`config.mk`:
```
export PLATFORM = asap7
export DESIGN_NAME = legv8_mem_bus_arbiter
export DESIGN_NICKNAME = d
export VERILOG_FILES = /design/src/rtl/legv8_bus_pkg.sv /design/src/rtl/rr_arbiter_2.sv /design/src/rtl/legv8_mem_bus_arbiter.sv
export SDC_FILE = /design/constraint.sdc
export NUM_CORES = 1
export LEC_CHECK = 0
export ABC_AREA = 1
export CAP_MARGIN = 0
export CORE_AREA = 2.5 2.5 22.5 22.7
export CORNER = TC
export CTS_CLUSTER_DIAMETER = 15
export DETAILED_ROUTE_END_ITERATION = 10
export DIE_AREA = 0 0 25 25.2
export DONT_BUFFER_PORTS = 1
export GPL_TIMING_DRIVEN = 0
export PLACE_DENSITY_LB_ADDON = 0.2
export SLEW_MARGIN = 20
export SYNTH_ARGS = -nofsm -noshare
export SYNTH_HDL_FRONTEND = slang
export SYNTH_HIERARCHICAL = 1
export SYNTH_MINIMUM_KEEP_SIZE = 0
export SYNTH_SLANG_ARGS = --single-unit
export TNS_END_PERCENT = 10
```
`constraint.sdc`:
```
# times in ps, capacitances in fF
create_clock -name clock -period 270 [get_ports clock]
set_input_delay 54 -clock clock [delete_from_list [all_inputs] [get_ports clock]]
set_output_delay 54 -clock clock [all_outputs]
set_load 5 [all_outputs]
```
`src/rtl/legv8_bus_pkg.sv`:
```
// Shared definitions for the LEGv8 memory-port arbiter: FSM encoding,
// requester IDs and default bus widths.
package legv8_bus_pkg;
    localparam int DEF_ADDR_W = 32;
    localparam int DEF_DATA_W = 64;

    typedef enum logic [1:0] {
        IDLE   = 2'd0,
        ACCESS = 2'd1,
        DONE   = 2'd2
    } bus_state_e;

    localparam logic REQ_CPU = 1'b0;
    localparam logic REQ_DMA = 1'b1;
endpackage

```
`src/rtl/rr_arbiter_2.sv`:
```
// Two-way round-robin pick: a lone requester wins, a tie goes to the port
// that did not win last time.
module rr_arbiter_2
    import legv8_bus_pkg::*;
(
    input  logic req0_i,
    input  logic req1_i,
    input  logic last_grant_i,
    output logic grant_valid_o,
    output logic grant_id_o
);
    always_comb begin
        grant_valid_o = req0_i | req1_i;
        if (req0_i && req1_i)
            grant_id_o = ~last_grant_i;
        else if (req1_i)
            grant_id_o = REQ_DMA;
        else
            grant_id_o = REQ_CPU;
    end
endmodule

```
`src/rtl/legv8_mem_bus_arbiter.sv`:
```
// Shares one LEGv8 memory port between the CPU (port 0) and a DMA master
// (port 1): round-robin grant, latched request, fixed wait-state count.
module legv8_mem_bus_arbiter
    import legv8_bus_pkg::*;
#(
    parameter int ADDR_W      = DEF_ADDR_W,
    parameter int DATA_W      = DEF_DATA_W,
    parameter int WAIT_STATES = 1
) (
    input  logic              clock,
    input  logic              reset,
    input  logic              cpu_req,
    input  logic              cpu_we,
    input  logic [ADDR_W-1:0] cpu_addr,
    input  logic [DATA_W-1:0] cpu_wdata,
    output logic [DATA_W-1:0] cpu_rdata,
    output logic              cpu_ack,
    input  logic              dma_req,
    input  logic              dma_we,
    input  logic [ADDR_W-1:0] dma_addr,
    input  logic [DATA_W-1:0] dma_wdata,
    output logic [DATA_W-1:0] dma_rdata,
    output logic              dma_ack,
    output logic [ADDR_W-1:0] mem_addr,
    output logic [DATA_W-1:0] mem_wdata,
    output logic              mem_drive,
    output logic              mem_we,
    output logic              mem_oe,
    input  logic [DATA_W-1:0] mem_rdata,
    output logic              busy,
    output logic              grant_id
);
    localparam logic [3:0] WS_LOAD = 4'(WAIT_STATES);

    bus_state_e        state_q, state_d;
    logic [3:0]        wait_cnt_q, wait_cnt_d;
    logic              we_q, we_d;
    logic [ADDR_W-1:0] addr_q, addr_d;
    logic [DATA_W-1:0] wdata_q, wdata_d;
    logic              grant_id_q, grant_id_d;
    logic              last_grant_q, last_grant_d;
    logic [DATA_W-1:0] cpu_rdata_q, cpu_rdata_d;
    logic [DATA_W-1:0] dma_rdata_q, dma_rdata_d;
    logic              arb_valid, arb_id;

    rr_arbiter_2 u_arb (
        .req0_i        (cpu_req),
        .req1_i        (dma_req),
        .last_grant_i  (last_grant_q),
        .grant_valid_o (arb_valid),
        .grant_id_o    (arb_id)
    );

    always_comb begin
        state_d      = state_q;
        wait_cnt_d   = wait_cnt_q;
        we_d         = we_q;
        addr_d       = addr_q;
        wdata_d      = wdata_q;
        grant_id_d   = grant_id_q;
        last_grant_d = last_grant_q;
        cpu_rdata_d  = cpu_rdata_q;
        dma_rdata_d  = dma_rdata_q;
        case (state_q)
            IDLE: begin
                if (arb_valid) begin
                    state_d    = ACCESS;
                    wait_cnt_d = WS_LOAD;
                    grant_id_d = arb_id;
                    if (arb_id == REQ_DMA) begin
                        we_d    = dma_we;
                        addr_d  = dma_addr;
                        wdata_d = dma_wdata;
                    end else begin
                        we_d    = cpu_we;
                        addr_d  = cpu_addr;
                        wdata_d = cpu_wdata;
                    end
                end
            end
            ACCESS: begin
                // Read data is sampled on the final access cycle.
                if (wait_cnt_q == 4'd0) begin
                    state_d = DONE;
                    if (!we_q) begin
                        if (grant_id_q == REQ_DMA)
                            dma_rdata_d = mem_rdata;
                        else
                            cpu_rdata_d = mem_rdata;
                    end
                end else begin
                    wait_cnt_d = wait_cnt_q - 4'd1;
                end
            end
            DONE: begin
                last_grant_d = grant_id_q;
                state_d      = IDLE;
            end
            default: state_d = IDLE;
        endcase
    end

    always_ff @(posedge clock) begin
        if (reset) begin
            state_q      <= IDLE;
            wait_cnt_q   <= 4'd0;
            we_q         <= 1'b0;
            addr_q       <= '0;
            wdata_q      <= '0;
            grant_id_q   <= REQ_CPU;
            last_grant_q <= REQ_DMA;
            cpu_rdata_q  <= '0;
            dma_rdata_q  <= '0;
        end else begin
            state_q      <= state_d;
            wait_cnt_q   <= wait_cnt_d;
            we_q         <= we_d;
            addr_q       <= addr_d;
            wdata_q      <= wdata_d;
            grant_id_q   <= grant_id_d;
            last_grant_q <= last_grant_d;
            cpu_rdata_q  <= cpu_rdata_d;
            dma_rdata_q  <= dma_rdata_d;
        end
    end

    always_comb begin
        mem_addr  = (state_q == IDLE) ? '0 : addr_q;
        mem_wdata = (state_q == IDLE) ? '0 : wdata_q;
        mem_we    = (state_q == ACCESS) && we_q;
        mem_drive = (state_q == ACCESS) && we_q;
        mem_oe    = (state_q == ACCESS) && !we_q;
        cpu_ack   = (state_q == DONE) && (grant_id_q == REQ_CPU);
        dma_ack   = (state_q == DONE) && (grant_id_q == REQ_DMA);
        busy      = (state_q != IDLE);
        grant_id  = grant_id_q;
        cpu_rdata = cpu_rdata_q;
        dma_rdata = dma_rdata_q;
    end
endmodule

```
==> qor.yml, run 1 <==
crit_family: "buffers and inverters"
p_leak_nw: 219
start_util_pct: 44.4
whs_ps: 4.27
yosysWarnings: 33
critPathMaxFanout: 10
tightestPinTransition_ps: 75.3
critPathRequiredTime_ps: 216
syn-num-nets: 1749
syn_inst: 1487
detailed_place.area_um2: 181
initialDrtViolationCount: 263
firstDrtPassIters: 4
violations: "setup timing"
cp_slowest_cell: "DFFHQNx1"
power.density_nw_per_um2: 13600
yosysMostFrequentCell: "INVx1"
drv_cap: 0
synth_top_area_share_pct: 38.5
start_kind: "register"
path_common_cell: "BUFx6f"
netSwitchingPower_mw: 1.18
rows: 74
final_core_util_pct: 62.7
post-place-ws_ps: -44.7
run_status: "finished with violations"
yosysSeqAreaShare_pct: 38.5
p_int_mw: 2.22
wl_per_cell_um: 2.71
swShare_pct: 34.7
hold_viol_final: 0
dp_hpwl_um: 4370
path_buf_inv: 4
track_usage_pct: 10.2
wl_um: 6520
path_clk_slew_ps: 16
placement.io_buffers: 0
cts_tree: "built"
peakVddDrop_v: 0.00534
layout-drive-gt1-share_pct: 54.0
cts_root_buf: "BUFx4"
cts.sinks: 233
vias: 16100
period_share_pct: 136
setup_viol: 155
rrSetupSlack_ps: -11
clk_latency_ps: 102
criticalPathCategory: "reg -> out"
yosys.area.top_type: "DFFHQNx1"
nets: 2501
n_antenna_cell: 0
fin_tns_setup_ps: -9456
seqPwrFrac_pct: 38.6
die_x_um: 25
power_frac_comb_pct: 35.8
fmax_mhz: 2720
ys_ff_latch: 233
ant_nets: 0
syn-cell-area_um2: 177
cp-end-kind: "output pin"
gp_congestion: 0.557
arrival_ps: 314
synthFlopType: "DFFHQNx1"
critPathMaxStageDelay_ps: 53
fin_skew_ps: 7.40
crit_path_cell_trace: "BUFx6f, NAND2x2, INVx4, BUFx6f, BUFx6f, NOR2x2"
htreeDepth: 1
synthTopCellsByArea: "DFFHQNx1, NOR2x1, OAI21x1, AOI21x1, AND2x2"
slew_viol_final: 0
io_pins: 493
grt_pass1_vias: 13300
ys_async_sr_fraction_pct: 0
period_needed_ps: 368
cts_buffers: 29
design_area_um2: 249
syn_avg_cell_area_um2: 0.119
fp.coreArea_um2: 398
p_clk_share_pct: 25.5
viasPerCell: 6.69
grt_max_degree: 14
rsz0062_at_grt: "true"
grt_pass1_wl_um: 8030
area_growth_pct: 41.2
die-area_um2: 630
synth_common_cells: "INVx1, DFFHQNx1, NOR2x1"
drc_errors: 0
synth_cell_types: 25
gr-total-overflow: 0
cts_buffer_depth: 3
hold_path.class: "in -> reg"
fp.dieH_um: 25.2
setup_slack_ps: -98.3
max_slew_margin_pct: 76.5
## cells in the final DEF (no fill, tap or decap), types with 2 or more instances in the layout
master,count
NAND3x1,4
AO21x1,97
AND2x2,129
DFFHQNx1,232
BUFx4f,19
AOI21x1,102
OA21x2,103
BUFx4,4
BUFx5,4
NAND2x1,102
BUFx3,20
BUFx6f,36
BUFx10,4
INVx3,3
OAI21x1,129
NOR2x1,132
INVx2,2
BUFx12f,8
INVx1,235
BUFx8,26
NAND2x2,3
AND3x1,4
NOR2x2,95
BUFx2,757
## flip-flops by register name, summed over array words and instances, names as in the netlist
signal / flops
addr_q: 32
cpu_rdata: 64
dma_rdata: 64
grant_id: 1
last_grant_q: 1
state_q: 2
wait_cnt_q: 4
wdata_q: 64
we_q: 1
## cell families (layout without fill, tap and decap cells)
group	count (synthesis)	after routing	share of synthesized area, %
DFF	233	233	38.5
and+or+nand+nor	473	473	23.8
buffers and inverters	349	1119	11.6
AOI/OAI and AO/OA	432	432	26.1
## per-layer routing
layer / up-vias / wire (um) / track usage, %
M4: 342 / 1140 / 8.08
M2: 8295 / 1970 / 19.3
M6: 0 / 0 / 0
M5: 2 / 455 / 4.24
M3: 1366 / 2950 / 19.0
M7: - / 0 / 0
M1: 6075 / - / -
## power by group through the flow
stage / clock [mW] / combinational (mW) / sequential, mW
after CTS: 0.873 / 1.08 / 1.31
after global placement: 0 / 0.903 / 1.32
after detailed placement: 0 / 0.905 / 1.32
final: 0.866 / 1.22 / 1.31
after floorplan: 0 / 0.808 / 1.31
after global routing: 0.906 / 1.26 / 1.32
## path summary, 6_finish.rpt
| kind | startpoint | to | cells after the start |
|---|---|---|---|
| worst min register to register | wait_cnt_q[3] | wait_cnt_q[3] | 1 |
| worst max register to register | state_q[1] | dma_rdata[50] | 8 |
| worst min-delay path | cpu_wdata[12] | wdata_q[12] | 5 |
| worst max-delay path | state_q[0] | mem_wdata[16] | 6 |
## cell type report
type	count	area (um2)
Fill cell	1734	149
Tap cell	148	4.32
Multi-Input combinational cell	905	93.7
Clock inverter	1	0.0729
Inverter	240	10.6
Timing Repair Buffer	721	53.3
Clock buffer	48	7.16
Sequential cell	233	68.0
Buffer	109	12.3
## worst register-to-register path, stage by stage, from the launching register on
cell,delay (ps)
DFFHQNx2,67
BUFx3,29
INVx3,14
NOR3x2,28
NAND3x1,29
BUFx3,32
BUFx4f,35
OAI21x1,18
NOR2x1,13
## through the flow
stage / total power [mW] / std cells
6_report: 3.40 / 2405
5_1_grt: 3.48 / 2405
4_1_cts: 3.27 / 2026
3_5_place_dp: 2.23 / 1635
3_3_place_gp: 2.22 / 1635
2_1_floorplan: 2.12 / 1487
## timing repair
action,CTS,global route
endpoints found under the setup margin,187,312
setup buffers,3,4
pin swaps,2,11
gates cloned,1,4
endpoints found under the hold margin,229,101
gates resized for setup,144,37
hold buffers,338,371
(Power assumes the default switching activity.)
==> inputs of run 2 (changes only) <==
==> constraint.sdc (replaced) <==
# times in ps, capacitances in fF
create_clock -name clock -period 270 [get_ports clock]
set_input_delay 13.5 -clock clock [delete_from_list [all_inputs] [get_ports clock]]
set_output_delay 13.5 -clock clock [all_outputs]
set_load 5 [all_outputs]
==> qor.yml, run 2 (synthesis gave the netlist of run 1 again) <==
run_status: "finished with violations"
violations: "hold timing, setup timing"
nets: 2540  # +1.6%
whs_ps: -52.5  # -56.8 ps
fill_cells: 1683  # -2.9%
cp-end-kind: "output pin"
start_kind: "register"
setup_slack_ps: -52.0  # +46.3 ps
arrival_ps: 308  # -6 ps
critPathRequiredTime_ps: 257  # +41 ps
path_common_cell: "BUFx12f"
dp_hpwl_um: 4320  # -1.2%
criticalPathCategory: "reg -> out"
peakVddDrop_v: 0.00458  # -14%
gr-total-overflow: 0  # unchanged
cts_buffer_depth: 3  # unchanged
p_leak_nw: 224  # +2.3%
final-seq-area_um2: 68.0  # unchanged
die-area_um2: 630  # unchanged
critPathMaxFanout: 10  # unchanged
rrSetupSlack_ps: -11  # about the same
critPathMaxStageDelay_ps: 66  # +13 ps
rows: 74  # unchanged
grt_max_degree: 14  # unchanged
drc_errors: 0  # unchanged
placed_cells: 1635  # unchanged
cts.sinks: 233  # unchanged
fin_skew_ps: 6.83  # -0.566 ps
tightestPinTransition_ps: 74.0  # -1.30 ps
initialDrtViolationCount: 241  # -8.4%
io_pins: 493  # unchanged
fmax_mhz: 3110  # +14%
crit_path_cell_trace: "NAND2x2, INVx4, BUFx12f, BUFx12f, NOR2x2"
vias: 16000  # -0.62%
grt_pass1_wl_um: 7950  # -1.0%
multi_input_area_um2: 93.8  # about the same
total_power_mw: 3.41  # +0.47%
hold_path.class: "in -> reg"
mostFrequentLayoutCell: "BUFx2"
die_x_um: 25  # unchanged
fp.dieH_um: 25.2  # unchanged
htreeDepth: 1  # unchanged
final_cell_mix: "BUFx2, INVx1, DFFHQNx1"
wl_um: 6280  # -3.6%
rsz0062_at_grt: "true"
grt_pass1_vias: 13100  # -1.2%
slew_viol_final: 0  # unchanged
cp_slowest_cell: "DFFHQNx2"
gp_congestion: 0.593  # +6.5%
area_growth_pct: 43.6
cts_tree: "built"
start_util_pct: 44.4  # unchanged
placement.io_buffers: 0  # unchanged
hold_viol_final: 97  # +97
clk_latency_ps: 102  # about the same
setup_viol: 208  # +34%
period_share_pct: 119  # -17 points
fp.coreArea_um2: 398  # unchanged
path_clk_slew_ps: 16  # about the same
period_needed_ps: 322  # -46.3 ps
firstDrtPassIters: 4  # unchanged
power.density_nw_per_um2: 13400  # -1.2%
drv_cap: 0  # unchanged
track_usage_pct: 10.1  # -0.16 points
layout-drive-gt1-share_pct: 54.9  # +0.89 points
n_antenna_cell: 0  # unchanged
stdcell_count: 2443  # +1.6%
wl_per_cell_um: 2.57  # -5.1%
ant_nets: 0  # unchanged
max_slew_margin_pct: 76.9  # +0.41 points
cts_root_buf: "BUFx4"
viasPerCell: 6.54  # -2.2%
cts_buffers: 29  # unchanged
[run 2: cell count changes in the layout (fill, tap and decap cells not counted), moves of 2 or more]
cell	previous run	this run
BUFx2	757	799
INVx3	3	1
BUFx6f	36	38
BUFx12f	8	17
BUFx4f	19	12
BUFx3	20	13
AND3x2	1	3
AND3x1	4	2
[run 2: critical path: cells and delay by family (launching register included)]
kind / cells / cell delay (ps)
buffers and inverters: 3 / 73
AND/OR/NAND/NOR: 2 / 53
flip-flops: 1 / 66
[run 2: power by group]
part | internal, mW | leakage (nW) | switching, mW | total [mW]
Sequential | 1.21 | 52.2 | 0.0964 | 1.31
Combinational | 0.539 | 162 | 0.704 | 1.24
Clock | 0.480 | 9.38 | 0.378 | 0.858
Total | 2.23 | 224 | 1.18 | 3.41
[run 2: layout make-up]
| type | instances | share of cell area, % |
|---|---|---|
| Clock inverter | 1 | 0.0460 |
| Buffer | 109 | 5.15 |
| Inverter | 240 | 4.18 |
| Clock buffer | 47 | 2.76 |
| Timing Repair Buffer | 760 | 22.4 |
| Tap cell | 148 | 1.70 |
| Multi-Input combinational cell | 905 | 37.0 |
| Sequential cell | 233 | 26.8 |
[run 2: metrics by stage]
stage	hold slack (ps)	utilization, %	TNS (ps)	worst slack [ps]	instance area [um2]
after floorplan	20.0	-	0	24.1	177
after global placement	21.1	45.5	-937	-28.1	181
after detailed placement	21.4	45.5	-1028	-28.0	181
after CTS	-76.1	56.1	-4916	-52.5	223
after global routing	-59.1	63.7	-8106	-66.0	254
final	-52.5	63.7	-4721	-52.0	254
[run 2: routing by layer]
metal  global-route usage [%]  vias up  wire [um]
M1                          -     6153          -
M2                       19.3     8182       1940
M3                       17.9     1332       2790
M4                       8.04      312       1090
M5                       4.81        2        459
M6                          0        0          0
M7                          0        -          0
[run 2: final timing paths]
| check | cells past startpoint | to | from |
|---|---|---|---|
| hold / removal | 4 | addr_q[12] | dma_addr[12] |
| setup reg to reg | 8 | dma_rdata[50] | state_q[1] |
| hold reg to reg | 1 | wait_cnt_q[3] | wait_cnt_q[3] |
| setup / recovery | 5 | mem_wdata[16] | state_q[1] |
[run 2: timing repair]
item | CTS | global route
setup buffers | 5 | 0
gates cloned | 6 | 1
setup endpoints to repair | 130 | 322
resized for setup | 180 | 23
hold endpoints to repair | 230 | 230
hold buffers | 340 | 408
pin swaps | 12 | 1
